[src/rtl/arm_pkg.sv]
// Shared types and constants for the ARM pipeline control path: forwarding
// select encodings, the SRAM wait FSM states and the NOP control word.
package arm_pkg;

    localparam logic [1:0] FWD_REG = 2'd0;
    localparam logic [1:0] FWD_MEM = 2'd1;
    localparam logic [1:0] FWD_WB  = 2'd2;

    typedef enum logic [1:0] {M_IDLE, M_WAIT, M_DONE} mem_state_t;

    typedef struct packed {
        logic       wb_en;
        logic       mem_read;
        logic       mem_write;
        logic [3:0] exe_cmd;
        logic       s_bit;
        logic       branch;
    } ctrl_word_t;

    // Loaded into ID/EXE when id_bubble is high.
    localparam ctrl_word_t NOP_CTRL = '0;

endpackage

[src/rtl/arm_pipe_ctrl_if.sv]
// Hazard/stall signals exchanged between the core stages (master) and the
// pipeline control unit (slave).
interface arm_pipe_ctrl_if;
    logic [3:0] id_src1;
    logic [3:0] id_src2;
    logic       id_two_src;
    logic       id_uses_src1;
    logic [3:0] exe_dest;
    logic       exe_wb_en;
    logic       exe_mem_read;
    logic [3:0] mem_dest;
    logic       mem_wb_en;
    logic       mem_req;
    logic       sram_ready;
    logic       branch_taken;
    logic       freeze_front;
    logic       id_bubble;
    logic       flush_front;
    logic       freeze_all;
    logic [1:0] fwd_sel1;
    logic [1:0] fwd_sel2;

    modport master (
        output id_src1, id_src2, id_two_src, id_uses_src1, exe_dest, exe_wb_en,
               exe_mem_read, mem_dest, mem_wb_en, mem_req, sram_ready, branch_taken,
        input  freeze_front, id_bubble, flush_front, freeze_all, fwd_sel1, fwd_sel2
    );

    modport slave (
        input  id_src1, id_src2, id_two_src, id_uses_src1, exe_dest, exe_wb_en,
               exe_mem_read, mem_dest, mem_wb_en, mem_req, sram_ready, branch_taken,
        output freeze_front, id_bubble, flush_front, freeze_all, fwd_sel1, fwd_sel2
    );
endinterface

[src/rtl/arm_hazard_detect.sv]
// Combinational source/dest compare for the ID instruction.
// ARM_FORWARDING_EN: only load-use counts as a hazard; otherwise any RAW match.
module arm_hazard_detect (
    input  logic [3:0] id_src1,
    input  logic [3:0] id_src2,
    input  logic       id_two_src,
    input  logic       id_uses_src1,
    input  logic [3:0] exe_dest,
    input  logic       exe_wb_en,
    input  logic       exe_mem_read,
    input  logic [3:0] mem_dest,
    input  logic       mem_wb_en,
    output logic       hazard,
    output logic       exe_match1,
    output logic       exe_match2,
    output logic       mem_match1,
    output logic       mem_match2
);
`ifdef ARM_FORWARDING_EN
    localparam bit FWD_ON = 1'b1;
`else
    localparam bit FWD_ON = 1'b0;
`endif

    logic load_use;
    logic any_match;

    always_comb begin
        exe_match1 = id_uses_src1 && exe_wb_en && (id_src1 == exe_dest);
        exe_match2 = id_two_src   && exe_wb_en && (id_src2 == exe_dest);
        mem_match1 = id_uses_src1 && mem_wb_en && (id_src1 == mem_dest);
        mem_match2 = id_two_src   && mem_wb_en && (id_src2 == mem_dest);
        // A load's result is not available for forwarding until it leaves MEM.
        load_use   = exe_mem_read && (exe_match1 || exe_match2);
        any_match  = exe_match1 || exe_match2 || mem_match1 || mem_match2;
        hazard     = load_use || (!FWD_ON && any_match);
    end
endmodule

[src/rtl/arm_pipe_ctrl.sv]
// Pipeline control unit: freeze/flush/bubble from RAW hazards, taken branches
// and SRAM wait states; forwarding selects when ARM_FORWARDING_EN is defined.
module arm_pipe_ctrl
    import arm_pkg::*;
#(
    parameter int MEM_WAIT  = 4,
    parameter int USE_READY = 0,
    parameter int CNT_W     = 16
) (
    input  logic             clk,
    input  logic             rst,
    arm_pipe_ctrl_if.slave   pif,
    output logic [CNT_W-1:0] stall_cnt
);
`ifdef ARM_FORWARDING_EN
    localparam bit FWD_ON = 1'b1;
`else
    localparam bit FWD_ON = 1'b0;
`endif

    mem_state_t       state_q, state_d;
    logic [3:0]       wait_cnt_q, wait_cnt_d;
    logic [CNT_W-1:0] stall_cnt_q, stall_cnt_d;
    logic             frz_mem, mem_done;
    logic             hazard, exe_match1, exe_match2, mem_match1, mem_match2;
    logic [1:0]       fsel1, fsel2;

    arm_hazard_detect u_hd (
        .id_src1      (pif.id_src1),
        .id_src2      (pif.id_src2),
        .id_two_src   (pif.id_two_src),
        .id_uses_src1 (pif.id_uses_src1),
        .exe_dest     (pif.exe_dest),
        .exe_wb_en    (pif.exe_wb_en),
        .exe_mem_read (pif.exe_mem_read),
        .mem_dest     (pif.mem_dest),
        .mem_wb_en    (pif.mem_wb_en),
        .hazard       (hazard),
        .exe_match1   (exe_match1),
        .exe_match2   (exe_match2),
        .mem_match1   (mem_match1),
        .mem_match2   (mem_match2)
    );

    // The trigger cycle in M_IDLE is freeze cycle 0, so M_WAIT starts at count 1.
    always_comb begin
        state_d    = state_q;
        wait_cnt_d = wait_cnt_q;
        frz_mem    = 1'b0;
        mem_done   = (USE_READY != 0) ? pif.sram_ready : (wait_cnt_q == 4'(MEM_WAIT - 1));
        case (state_q)
            M_IDLE: if (pif.mem_req) begin
                frz_mem    = 1'b1;
                wait_cnt_d = 4'd1;
                state_d    = (USE_READY == 0 && MEM_WAIT == 1) ? M_DONE : M_WAIT;
            end
            M_WAIT: begin
                frz_mem    = 1'b1;
                wait_cnt_d = wait_cnt_q + 4'd1;
                if (mem_done) state_d = M_DONE;
            end
            M_DONE:  state_d = M_IDLE;
            default: state_d = M_IDLE;
        endcase
    end

    // MEM priority over WB: the EXE result is the younger write.
    always_comb begin
        fsel1 = exe_match1 ? FWD_MEM : (mem_match1 ? FWD_WB : FWD_REG);
        fsel2 = exe_match2 ? FWD_MEM : (mem_match2 ? FWD_WB : FWD_REG);
    end

    assign pif.freeze_all   = rst && frz_mem;
    assign pif.flush_front  = rst && !frz_mem && pif.branch_taken;
    assign pif.freeze_front = rst && !frz_mem && !pif.branch_taken && hazard;
    assign pif.id_bubble    = rst && !frz_mem && !pif.branch_taken && hazard;
    assign pif.fwd_sel1     = (rst && FWD_ON) ? fsel1 : FWD_REG;
    assign pif.fwd_sel2     = (rst && FWD_ON) ? fsel2 : FWD_REG;
    assign stall_cnt        = rst ? stall_cnt_q : '0;

    always_comb begin
        stall_cnt_d = stall_cnt_q;
        if ((pif.freeze_all || pif.freeze_front) && stall_cnt_q != '1)
            stall_cnt_d = stall_cnt_q + 1'b1;
    end

    always_ff @(posedge clk) begin
        if (!rst) begin
            state_q     <= M_IDLE;
            wait_cnt_q  <= '0;
            stall_cnt_q <= '0;
        end else begin
            state_q     <= state_d;
            wait_cnt_q  <= wait_cnt_d;
            stall_cnt_q <= stall_cnt_d;
        end
    end
endmodule

[src/flat_wrapper.sv]
// flat-port wrapper written by rule: the top's interface ports become plain ports
module arm_pipe_ctrl_flat import arm_pkg::*;
#(
    parameter int MEM_WAIT  = 4,
    parameter int USE_READY = 0,
    parameter int CNT_W     = 16
)
  (clk, rst, stall_cnt, pif_id_src1, pif_id_src2, pif_id_two_src, pif_id_uses_src1, pif_exe_dest, pif_exe_wb_en, pif_exe_mem_read, pif_mem_dest, pif_mem_wb_en, pif_mem_req, pif_sram_ready, pif_branch_taken, pif_freeze_front, pif_id_bubble, pif_flush_front, pif_freeze_all, pif_fwd_sel1, pif_fwd_sel2);
  arm_pipe_ctrl_if pif_i ();
  input  logic clk;
  input  logic rst;
  output logic [CNT_W-1:0] stall_cnt;
  input wire logic [$bits(pif_i.id_src1)-1:0] pif_id_src1;
  input wire logic [$bits(pif_i.id_src2)-1:0] pif_id_src2;
  input wire logic [$bits(pif_i.id_two_src)-1:0] pif_id_two_src;
  input wire logic [$bits(pif_i.id_uses_src1)-1:0] pif_id_uses_src1;
  input wire logic [$bits(pif_i.exe_dest)-1:0] pif_exe_dest;
  input wire logic [$bits(pif_i.exe_wb_en)-1:0] pif_exe_wb_en;
  input wire logic [$bits(pif_i.exe_mem_read)-1:0] pif_exe_mem_read;
  input wire logic [$bits(pif_i.mem_dest)-1:0] pif_mem_dest;
  input wire logic [$bits(pif_i.mem_wb_en)-1:0] pif_mem_wb_en;
  input wire logic [$bits(pif_i.mem_req)-1:0] pif_mem_req;
  input wire logic [$bits(pif_i.sram_ready)-1:0] pif_sram_ready;
  input wire logic [$bits(pif_i.branch_taken)-1:0] pif_branch_taken;
  output wire logic [$bits(pif_i.freeze_front)-1:0] pif_freeze_front;
  output wire logic [$bits(pif_i.id_bubble)-1:0] pif_id_bubble;
  output wire logic [$bits(pif_i.flush_front)-1:0] pif_flush_front;
  output wire logic [$bits(pif_i.freeze_all)-1:0] pif_freeze_all;
  output wire logic [$bits(pif_i.fwd_sel1)-1:0] pif_fwd_sel1;
  output wire logic [$bits(pif_i.fwd_sel2)-1:0] pif_fwd_sel2;
  assign pif_i.id_src1 = pif_id_src1;
  assign pif_i.id_src2 = pif_id_src2;
  assign pif_i.id_two_src = pif_id_two_src;
  assign pif_i.id_uses_src1 = pif_id_uses_src1;
  assign pif_i.exe_dest = pif_exe_dest;
  assign pif_i.exe_wb_en = pif_exe_wb_en;
  assign pif_i.exe_mem_read = pif_exe_mem_read;
  assign pif_i.mem_dest = pif_mem_dest;
  assign pif_i.mem_wb_en = pif_mem_wb_en;
  assign pif_i.mem_req = pif_mem_req;
  assign pif_i.sram_ready = pif_sram_ready;
  assign pif_i.branch_taken = pif_branch_taken;
  assign pif_freeze_front = pif_i.freeze_front;
  assign pif_id_bubble = pif_i.id_bubble;
  assign pif_flush_front = pif_i.flush_front;
  assign pif_freeze_all = pif_i.freeze_all;
  assign pif_fwd_sel1 = pif_i.fwd_sel1;
  assign pif_fwd_sel2 = pif_i.fwd_sel2;
  arm_pipe_ctrl #(.MEM_WAIT(MEM_WAIT), .USE_READY(USE_READY), .CNT_W(CNT_W)) u_core (.clk(clk), .rst(rst), .pif(pif_i), .stall_cnt(stall_cnt));
endmodule
[config.mk]
export PLATFORM = asap7
export DESIGN_NAME = arm_pipe_ctrl_flat
export DESIGN_NICKNAME = d
export VERILOG_FILES = /design/src/rtl/arm_pkg.sv /design/src/rtl/arm_pipe_ctrl_if.sv /design/src/rtl/arm_hazard_detect.sv /design/src/rtl/arm_pipe_ctrl.sv /design/src/flat_wrapper.sv
export SDC_FILE = /design/constraint.sdc
export NUM_CORES = 1
export LEC_CHECK = 0
export BUFFER_PORTS_ARGS = -buffer_cell BUFx2_ASAP7_75t_R
export CORE_MARGIN = 3
export CORE_UTILIZATION = 40
export CORNER = TC
export DETAILED_ROUTE_END_ITERATION = 10
export GPL_TIMING_DRIVEN = 0
export HOLD_SLACK_MARGIN = 6.0
export PLACE_DENSITY = 0.71
export SLEW_MARGIN = 20
export SYNTH_ARGS = -nofsm -noshare
export SYNTH_HDL_FRONTEND = slang
export SYNTH_SLANG_ARGS = --single-unit
[constraint.sdc]
# times in ps, capacitances in fF
create_clock -name clk -period 340 [get_ports clk]
set_clock_uncertainty 20 [all_clocks]
set_input_delay 0 -clock clk [delete_from_list [all_inputs] [get_ports clk]]
set_output_delay 0 -clock clk [all_outputs]
set_load 5 [all_outputs]
### After elaboration in Yosys (flattened, before gate mapping)

Cells that the tools add are included.

* word-level logic and storage cells: 48
* bits of input ports: 26
* register bits: 22
* output and inout bits: 24

* reductions and logical operators: 26
* equal/unequal tests: 9
* add/subtract/negate cells: 2
* muxes and demuxes: 8

Operators with widths (number)
* $add A16 B1 Y16 const B: 1
* $eq A4 B4 Y1: 4
* $mux W16: 1
* $ne A16 B16 Y1 const B: 1
* $logic_and A1 B1 Y1: 15
* $pmux W4 S2: 1
* $logic_or A1 B1 Y1: 5
* $add A4 B1 Y4 const B: 1
* $eq A4 B2 Y1 const B: 1
* $mux W2: 2
* $mux W4: 1
* $pmux W2 S2: 1
* $reduce_and A2 Y1: 2
* $eq A2 B1 Y1 const B: 1
* $logic_not A1 Y1: 2
* $logic_not A2 Y1: 1
* $ne A2 B1 Y1 const B: 1
* $ne A2 B2 Y1 const B: 1
* $pmux W1 S2: 1
* $reduce_bool A2 Y1: 1
* $mux W1: 1

### Depth between registers and ports, before layout

Gate-level depths: netlist of the first run.

* word-level depth: 9
* depth in mapped cells: 8
* gate-level depth less buffers: 7

### Hierarchy

From an unflattened synthesis of the first run, not the netlist that was laid out.

* cells, all modules: 184
* area total of the unflattened synthesis: 22.045 um^2

Modules (own cells, without submodules)
* arm_pipe_ctrl: area each 18.458 um^2, cells each 154, sequential area each 6.415 um^2, instances 1
* arm_hazard_detect: area each 3.587 um^2, cells each 30, sequential area each 0.000 um^2, instances 1

### Worst setup path before layout of the first run

No wires, ideal clock.

* path type: flip-flop to flip-flop
* from: register u_core.stall_cnt_q[0]
* to: register u_core.stall_cnt_q[3]
* stages on the path, launching flop included: 9
* buffers on the path: 1
* path slack: -44.8 ps
* data arrival time: 344.5 ps
* library setup time: 20.3 ps
* clock period less this slack: 384.8 ps
* required time: 299.7 ps
* cell sequence: DFFHQNx1 -> BUFx6f -> OR5x1 -> OR4x1 -> OR3x1 -> OR3x2 -> OA211x2 -> NAND2x1 -> AND3x1

* word-level cells in the longest chain between the ends: 2
* elaborated cells between the ends (all ways): 3
* classes of those cells: 1 x add/sub; 1 x eq/ne; 1 x reduce/logical

RTL lines
* from (decl): line arm_pipe_ctrl.sv:23 `logic [CNT_W-1:0] stall_cnt_q, stall_cnt_d;`
* from (signal assigned): line arm_pipe_ctrl.sv:95 `stall_cnt_q <= stall_cnt_d;`
* parallel branches: the longest is 2 deep, another holds $add A16 B1 Y16

Parallel ways; which one is timed is not known.
A chain may end at the register's enable or synchronous reset.

### Final worst setup path of the first run

* from: register u_core.stall_cnt_q[4]
* to: register u_core.stall_cnt_q[7]

Same word-level chain as after synthesis.

==> results of run 1 <==
state kept, by name, summed over array words and instances (netlist names):
name and cells:
u_core.stall_cnt_q 16, u_core.state_q 2, u_core.wait_cnt_q 4
metrics by stage:
step	hold WS, ps	utilization	total power, mW	TNS [ps]	std cells
final	6.37	0.555	0.152	-262	306
after global placement	31.4	0.517	0.118	-569	282
after CTS	6.24	0.543	0.153	-430	299
after global routing	6.11	0.555	0.157	-346	306
after detailed placement	32.3	0.517	0.118	-580	282
after floorplan	7.15	-	0.108	-334	188
worst reg2reg max path: cells and delay by family, from the launching register on:
family | cells | stage delay [ps]
simple gates | 5 | 206
xor+xnor | 1 | 16
flops | 1 | 63
compound gates | 1 | 49
final cells by class:
type	count	area, sq um
fillers	295	23.0
multi-input cells	126	13.5
flip-flops and latches	22	6.42
repair buffers	63	4.86
well taps	52	1.52
inverters	24	1.05
plain buffers	11	0.802
clock buffers	3	0.219
tie cells	4	0.175
clock inverters	1	0.0729
report_power, final:
group / total (mW) / internal (mW) / switching (mW)
logic: 0.0377 / 0.0189 / 0.0187
clock network: 0.0353 / 0.0104 / 0.0249
registers: 0.0790 / 0.0775 / 0.00148
total: 0.152 / 0.107 / 0.0451
layer usage:
metal,up-vias,track usage
M5,0,0.00941
M7,-,0
M3,96,0.0619
M6,0,0
M1,760,-
M4,22,0.0415
M2,912,0.0618
worst paths after layout:
path / startpoint / to / slack, ps / depth (start not counted)
setup / recovery: u_core.stall_cnt_q[4]$_SDFFE_PN0P_ / u_core.stall_cnt_q[7]$_SDFFE_PN0P_ / -26 / 7
hold / removal: rst / u_core.stall_cnt_q[8]$_SDFFE_PN0P_ / 6 / 5
setup reg to reg: u_core.stall_cnt_q[4]$_SDFFE_PN0P_ / u_core.stall_cnt_q[7]$_SDFFE_PN0P_ / -26 / 7
hold reg to reg: u_core.state_q[0]$_SDFFE_PN0P_ / u_core.state_q[0]$_SDFFE_PN0P_ / 48 / 1
kinds of logic after synthesis:
group / synth area share
AO/OA/AOI/OAI: 0.223
XOR/XNOR: 0.0890
buffers and inverters: 0.0910
flip-flops: 0.292
AND/OR/NAND/NOR: 0.303
other: 0.00199
cell usage in the layout, fill, tap and decap left out, drive strengths merged, types with 2 or more instances in the layout:
master,n
BUF,77
INV,25
DFFHQN,22
NOR2,15
AND2,14
AND3,12
AO21,12
XNOR2,12
OA211,10
OR3,9
OA21,8
OAI21,6
NAND2,6
AND4,5
TIELO,4
OR5,3
AOI22,2
OA222,2
NOR3,2
OR2,2
what timing repair did:
action	4_1_cts	5_1_grt
setup buffers	6	8
setup endpoints to repair	14	15
hold buffers	7	0
endpoints found under the hold margin	18	0
pin swaps	12	12
==> impl_metrics.toml, run 1 <==
[drt]
via_per_inst = 5.85
vias = 1790
wl_m2_microns = 169
ant_nets = 0
highest_layer = "M5"
first_pass_iters = 3
drcViolationCount = 0
routed_wirelength_microns = 525
wl_per_cell_microns = 1.72
first_iter_violations = 47
route.m3.wl_microns = 223
m4WireLength_microns = 109

[min_path]
hp-class = "in2reg"

[synthesis]
synthDistinctLibCells = 29
ys_seq_area_frac = 0.292
syn_inst = 185
ys_ff_latch = 22
synth_flop_cell = "DFFHQNx1"
synth_top_area_cell = "DFFHQNx1"
ys_async_sr_fraction = 0
avgSynthCellArea_sq_um = 0.119
yosysTopAreaCellShare = 0.292
synth_most_common_cell = "INVx1"
synth_area_leaders = "DFFHQNx1 (29%), XNOR2x2 (7.3%), NOR2x1 (6.0%), AND2x2 (5.6%), OA211x2 (5.3%)"
syn_area_sq_um = 21.9
synth_top_cells_by_count = "INVx1 (24), DFFHQNx1 (22), NOR2x1 (15), AND2x2 (14)"
yosysWarnings = 1

[placed_design]
gp_congestion = 0.500
port-buffer-count = 42
place_ws_ps = -62.0
dp_hpwl_microns = 433
placed_area_sq_um = 26.7

[global_routing]
grt_start_max_net_pins = 14
grt.overflow.total = 0
grt_pass1_wl_microns = 807
grt.total_usage = 0.0352
grt_pass1_vias = 1678

[critical_path]
crit_path_end_kind = "flop"
cp_top_family = "simple AND/OR/NAND/NOR gates"
start_kind = "flop"
critPathMaxStageDelay_ps = 63
crit_path_max_fanout = 5
path_cells = "OR5x1 > OR4x1 > OR3x1 > OR3x2 > OA211x2 > XNOR2x1 > AND2x2"
worst_path_max_delay_cell = "DFFHQNx1"
crit_type = "reg2reg"
cp.required_ps = 357
critPathArrivalTime_ps = 384
path_buf_inv = 0

[timing]
relSlewSlack = 0.808
fin_crit_ps = 366
slew_violations = 0
fmax_mhz = 2730
period_share = 1.08
setup_viol = 14
worst_pin_slew_ps = 61.3
rsz0062_at_grt = "true"
hold_violations = 0
setup_slack_ps = -26.4

[clocking]
postCtsResizedCells = 0
cts.root.buffer_cell = "BUFx2"
clock-sinks = 22
cts_buffers = 3
path_clk_slew_ps = 43
cts_buffer_depth = 2
cts_tree = "built"
htreeDepth = 1
clkLatencyLatePin_ps = 51

[floorplanning]
coreArea_sq_um = 51.6
io_pins = 50
chipHeight_microns = 13.4
die_width_microns = 13.4
start_util = 0.426
rows = 26
die_area_sq_um = 180

[status]
violations = "negative setup slack"
status = "finished, violations left"

[power]
p_leak_nw = 27.5
vdd_ir_drop_max_uv = 1440
powerDensity_mw_per_mm2 = 5320

[layout]
diodes = 0
layout.nets = 281
drive_above_1_share = 0.496
area_delta_synth_final_pct = 30.3
final_design_area_no_fill_sq_um = 28.6

[job]
maxCapViolCount = 0
Note: power is estimated with default switching activity, not from simulation.
==> run 2, diff against run 1 <==
Settings changed: RECOVER_POWER set to 100.
==> run 2 against run 1 <==
Net effect: the run still ends with negative setup slack unresolved; routed wire length shrank 0.19%; sequential power is essentially flat; fmax is essentially flat; worst setup slack lost 0.092 ps; count of clock-buffer cells in the layout is the same; critical endpoint unchanged; via count grew 0.22%; die area is the same; global-route usage is the same.
==> impl_metrics.toml, run 2 (synthesis gave the netlist of run 1 again) <==
[job]
maxCapViolCount = 0

[critical_path]
critPathArrivalTime_ps = 384
worstReg2RegEnd = "u_core.stall_cnt_q[7]$_SDFFE_PN0P_"
rrSetupSlack_ps = -27
crit_type = "reg2reg"
crit_path_max_fanout = 5
crit_path_end_kind = "flop"
crit-reg2reg-launch = "u_core.stall_cnt_q[4]$_SDFFE_PN0P_"
cp.required_ps = 357
start_kind = "flop"
reg2regPathDepth = 7

[drt]
wl_per_cell_microns = 1.71
drcViolationCount = 0
vias = 1794
first_iter_violations = 43
routed_wirelength_microns = 524
via_per_inst = 5.86
first_pass_iters = 3
ant_nets = 0

[min_path]
holdCritStartpoint = "rst"
holdPathEnd = "u_core.stall_cnt_q[8]$_SDFFE_PN0P_"
worstHoldPathCells = 5
hp-class = "in2reg"

[layout]
area_delta_synth_final_pct = 30.2
final_cell_mix = "BUFx2 (64), INVx1 (24), DFFHQNx1 (22), NOR2x1 (15), AND2x2 (14)"
final_core_util = 0.554
final_cells = 306
layout_commonest_cell = "BUFx2"
reg_top3 = "u_core.stall_cnt_q: 16 flops, u_core.wait_cnt_q: 4 flops, u_core.state_q: 2 flops"
top_register = "u_core.stall_cnt_q"
layout.nets = 281
drive_above_1_share = 0.496
largest_register_ffs = 16
diodes = 0

[floorplanning]
rows = 26
die_area_sq_um = 180
chipHeight_microns = 13.4
coreArea_sq_um = 51.6
io_pins = 50
die_width_microns = 13.4
start_util = 0.426

[clocking]
cts_buffer_depth = 2
cts_tree = "built"
cts_buffers = 3
path_clk_slew_ps = 43
htreeDepth = 1
clkLatencyLatePin_ps = 51
clock-sinks = 22
postCtsResizedCells = 0
cts.root.buffer_cell = "BUFx2"

[global_routing]
grt.total_usage = 0.0352
grt.overflow.total = 0
grt_start_max_net_pins = 14
grtUsagem2 = 0.0618
grt_pass1_vias = 1678
m4_usage = 0.0415
m3_usage = 0.0619
grt_pass1_wl_microns = 807
grt.busiest_layer = "M3"

[power]
vdd_ir_drop_max_uv = 1440
powerDensity_mw_per_mm2 = 5320
p_leak_nw = 27.4

[placed_design]
dpl.cell_count = 282
port-buffer-count = 42
gp_congestion = 0.500
dp_hpwl_microns = 433

[timing]
hold_violations = 0
slew_violations = 0
setup_viol = 14
fmax_mhz = 2730
setup_slack_ps = -26.5
rsz0062_at_grt = "true"
relSlewSlack = 0.808
fin_crit_ps = 367
period_share = 1.08
worst_pin_slew_ps = 61.3

[status]
violations = "negative setup slack"
status = "finished, violations left"
-- run 2: cell types whose count changed in the layout (fill, tap and decap cells not counted) --
cell and delta:
BUFx2 +1, BUFx3 -1
-- run 2: through the flow --
stage,hold slack (ps),power (mW),worst slack (ps),TNS (ps),area (sq um)
after floorplan,7.15,0.108,-42.7,-334,22.1
after global placement,31.4,0.118,-61.3,-569,26.7
after detailed placement,32.3,0.118,-62.0,-580,26.7
after CTS,6.24,0.153,-45.5,-430,28.0
after global routing,6.11,0.157,-33.7,-346,28.6
final,6.12,0.152,-26.5,-262,28.6
-- run 2: how the worst max path moves through the flow --
stage,startpoint,to,slack (ps),cells past startpoint
2_1_floorplan,u_core.stall_cnt_q[0]$_SDFFE_PN0P_,u_core.stall_cnt_q[3]$_SDFFE_PN0P_,-43,8
3_3_place_gp,u_core.stall_cnt_q[1]$_SDFFE_PN0P_,u_core.stall_cnt_q[3]$_SDFFE_PN0P_,-61,7
3_5_place_dp,u_core.stall_cnt_q[1]$_SDFFE_PN0P_,u_core.stall_cnt_q[3]$_SDFFE_PN0P_,-62,7
4_1_cts,u_core.stall_cnt_q[0]$_SDFFE_PN0P_,u_core.stall_cnt_q[3]$_SDFFE_PN0P_,-46,8
5_1_grt,u_core.stall_cnt_q[4]$_SDFFE_PN0P_,u_core.stall_cnt_q[9]$_SDFFE_PN0P_,-34,8
6_report,u_core.stall_cnt_q[4]$_SDFFE_PN0P_,u_core.stall_cnt_q[7]$_SDFFE_PN0P_,-27,7
-- run 2: cell type report --
type                       instances  area (sq um)
buffer                            11         0.802
clock buffer                       3         0.219
clock inverter                     1        0.0729
fill                             296          23.0
inverter                          24          1.05
multi-input combinational        126          13.5
sequential                        22          6.42
tap                               52          1.52
tie                                4         0.175
timing repair buffer              63          4.84
-- run 2: layer usage --
metal  vias up  routed length [microns]  part of all wire
M1         760                        -                 -
M2         920                      169              0.32
M3          92                      222              0.42
M4          22                      109              0.21
M5           0                       23             0.044
M6           0                        0                 0
M7           -                        0                 0
-- run 2: where the power goes --
group / switching (mW) / internal (mW) / leakage (nW)
clock: 0.0250 / 0.0104 / 0.281
sequential: 0.00148 / 0.0775 / 4.85
combinational: 0.0187 / 0.0189 / 22.3
total: 0.0452 / 0.107 / 27.4
-- run 2: what timing repair did --
action                                 CTS  global route
pin swaps                               12            12
hold buffers                             7             0
setup endpoints to repair               14            15
setup buffers                            6             8
endpoints found under the hold margin   18             0
-- run 2: critical path, cell delays in order (launching register included) --
cell,delay [ps]
DFFHQNx1,63
OR5x1,60
OR4x1,48
OR3x1,35
OR3x2,42
OA211x2,48
XNOR2x1,15
AND2x2,20
==> run 3, diff against run 2 <==
Settings changed: HOLD_SLACK_MARGIN 6.0 to 15.0.
==> run 3 against run 2 <==
Net effect: the flow still finishes with violations (negative setup slack); via count is 0.39% higher; sequential power about the same; count of clock-buffer cells in the layout unchanged; global-route usage is the same; die area unchanged; final area increased by 0.26%; first-iteration DRC count fell by 9.3%; non-clock buffer count is 1 higher; largest cell class unchanged; largest power group unchanged; highest routed layer unchanged.
==> impl_metrics.toml, run 3 (synthesis gave the netlist of run 1 again) <==
[floorplanning]
die_width_microns = 13.4
chipHeight_microns = 13.4
start_util = 0.426
coreArea_sq_um = 51.6
rows = 26
die_area_sq_um = 180
io_pins = 50

[drt]
wl_per_cell_microns = 1.71
first_iter_violations = 39
via_per_inst = 5.87
m4WireLength_microns = 111
vias = 1801
drcViolationCount = 0
ant_nets = 0
routed_wirelength_microns = 526
route.m3.wl_microns = 224
wl_m2_microns = 166
first_pass_iters = 3

[timing]
rsz0062_at_grt = "true"
setup_viol = 14
hold_violations = 0
fmax_mhz = 2730
hold_ws_ps = 20.1
setup_slack_ps = -26.7
relSlewSlack = 0.808
period_share = 1.08
slew_violations = 0
fin_crit_ps = 367
worst_pin_slew_ps = 61.4
timing.setup.tns_ps = -263

[global_routing]
grt.total_usage = 0.0352
grt_pass1_wl_microns = 807
grt_start_max_net_pins = 14
grt_pass1_vias = 1684
grt.overflow.total = 0

[power]
p_leak_nw = 27.5
power_mw = 0.152
powerDensity_mw_per_mm2 = 5310
vdd_ir_drop_max_uv = 1440

[clocking]
htreeDepth = 1
cts_buffers = 3
path_clk_slew_ps = 43
cts_tree = "built"
cts.root.buffer_cell = "BUFx2"
clkLatencyLatePin_ps = 51
clock-sinks = 22
cts_buffer_depth = 2

[critical_path]
path_cells = "OR5x1 > OR4x1 > OR3x1 > OR3x2 > OA211x2 > XNOR2x1 > AND2x2"
cp.required_ps = 357
cp_top_family = "simple AND/OR/NAND/NOR gates"
start_kind = "flop"
crit_path_max_fanout = 5
critPathMaxStageDelay_ps = 62
critPathArrivalTime_ps = 384
path_buf_inv = 0
crit_path_end_kind = "flop"
worst_path_max_delay_cell = "DFFHQNx1"
crit_type = "reg2reg"

[placed_design]
gp_congestion = 0.500
dp_hpwl_microns = 433
port-buffer-count = 42
place_ws_ps = -62.0
placed_area_sq_um = 26.7

[layout]
drive_above_1_share = 0.498
layout.nets = 282
area_delta_synth_final_pct = 30.6
reg_top3 = "u_core.stall_cnt_q: 16 flops, u_core.wait_cnt_q: 4 flops, u_core.state_q: 2 flops"
final_cell_mix = "BUFx2 (65), INVx1 (24), DFFHQNx1 (22), NOR2x1 (15), AND2x2 (14)"
final_design_area_no_fill_sq_um = 28.6
largest_register_ffs = 16
diodes = 0
layout_commonest_cell = "BUFx2"
filler_cell_count = 296
top_register = "u_core.stall_cnt_q"

[min_path]
hp-class = "in2reg"

[status]
status = "finished, violations left"
violations = "negative setup slack"

[job]
maxCapViolCount = 0
run 3: what timing repair did:
action | 4_1_cts | 5_1_grt
resized for setup | 0 | 0
endpoints found under the setup margin | 14 | 15
pin swaps | 12 | 12
setup buffers | 6 | 8
endpoints found under the hold margin | 22 | 0
hold buffers | 8 | 0
gates cloned | 0 | 0
run 3: area by class of cell:
| cell class | count | area [sq um] | area share |
|---|---|---|---|
| Tie cell | 4 | 0.175 | 0.00611 |
| Buffer | 11 | 0.802 | 0.0280 |
| Sequential cell | 22 | 6.42 | 0.224 |
| Multi-Input combinational cell | 126 | 13.5 | 0.471 |
| Tap cell | 52 | 1.52 | 0.0529 |
| Timing Repair Buffer | 64 | 4.91 | 0.172 |
| Inverter | 24 | 1.05 | 0.0366 |
| Clock inverter | 1 | 0.0729 | 0.00254 |
| Clock buffer | 3 | 0.219 | 0.00763 |
run 3: worst paths after layout:
| check | from | to | slack [ps] | cells after the start |
|---|---|---|---|---|
| worst max register to register | u_core.stall_cnt_q[4]$_SDFFE_PN0P_ | u_core.stall_cnt_q[7]$_SDFFE_PN0P_ | -27 | 7 |
| worst min register to register | u_core.state_q[0]$_SDFFE_PN0P_ | u_core.state_q[0]$_SDFFE_PN0P_ | 47 | 1 |
| worst max-delay path | u_core.stall_cnt_q[4]$_SDFFE_PN0P_ | u_core.stall_cnt_q[7]$_SDFFE_PN0P_ | -27 | 7 |
| worst min-delay path | pif_branch_taken | u_core.stall_cnt_q[0]$_SDFFE_PN0P_ | 20 | 7 |
run 3: stage by stage:
step,util,std cells
after floorplan,-,188
after global placement,0.517,282
after detailed placement,0.517,282
after CTS,0.544,300
after global routing,0.556,307
final,0.556,307
run 3: worst reg2reg max path: cells and delay by family (launching register included):
family,cells,stage delay (ps)
DFF,1,62
xor gates and xnor gates,1,16
and+or+nand+nor,5,206
AOI/OAI and AO/OA,1,49
run 3: where the power goes:
part / total (mW) / switching [mW] / internal (mW)
clock: 0.0354 / 0.0250 / 0.0104
combinational: 0.0378 / 0.0188 / 0.0190
sequential: 0.0790 / 0.00148 / 0.0775
total: 0.152 / 0.0452 / 0.107
run 3: routing by layer:
metal  share of wire  global-route usage  up-vias
M1                 -                   -      762
M2              0.32              0.0617      923
M3              0.43              0.0621       94
M4              0.21              0.0415       22
M5             0.042             0.00941        0
M6                 0                   0        0
M7                 0                   0        -
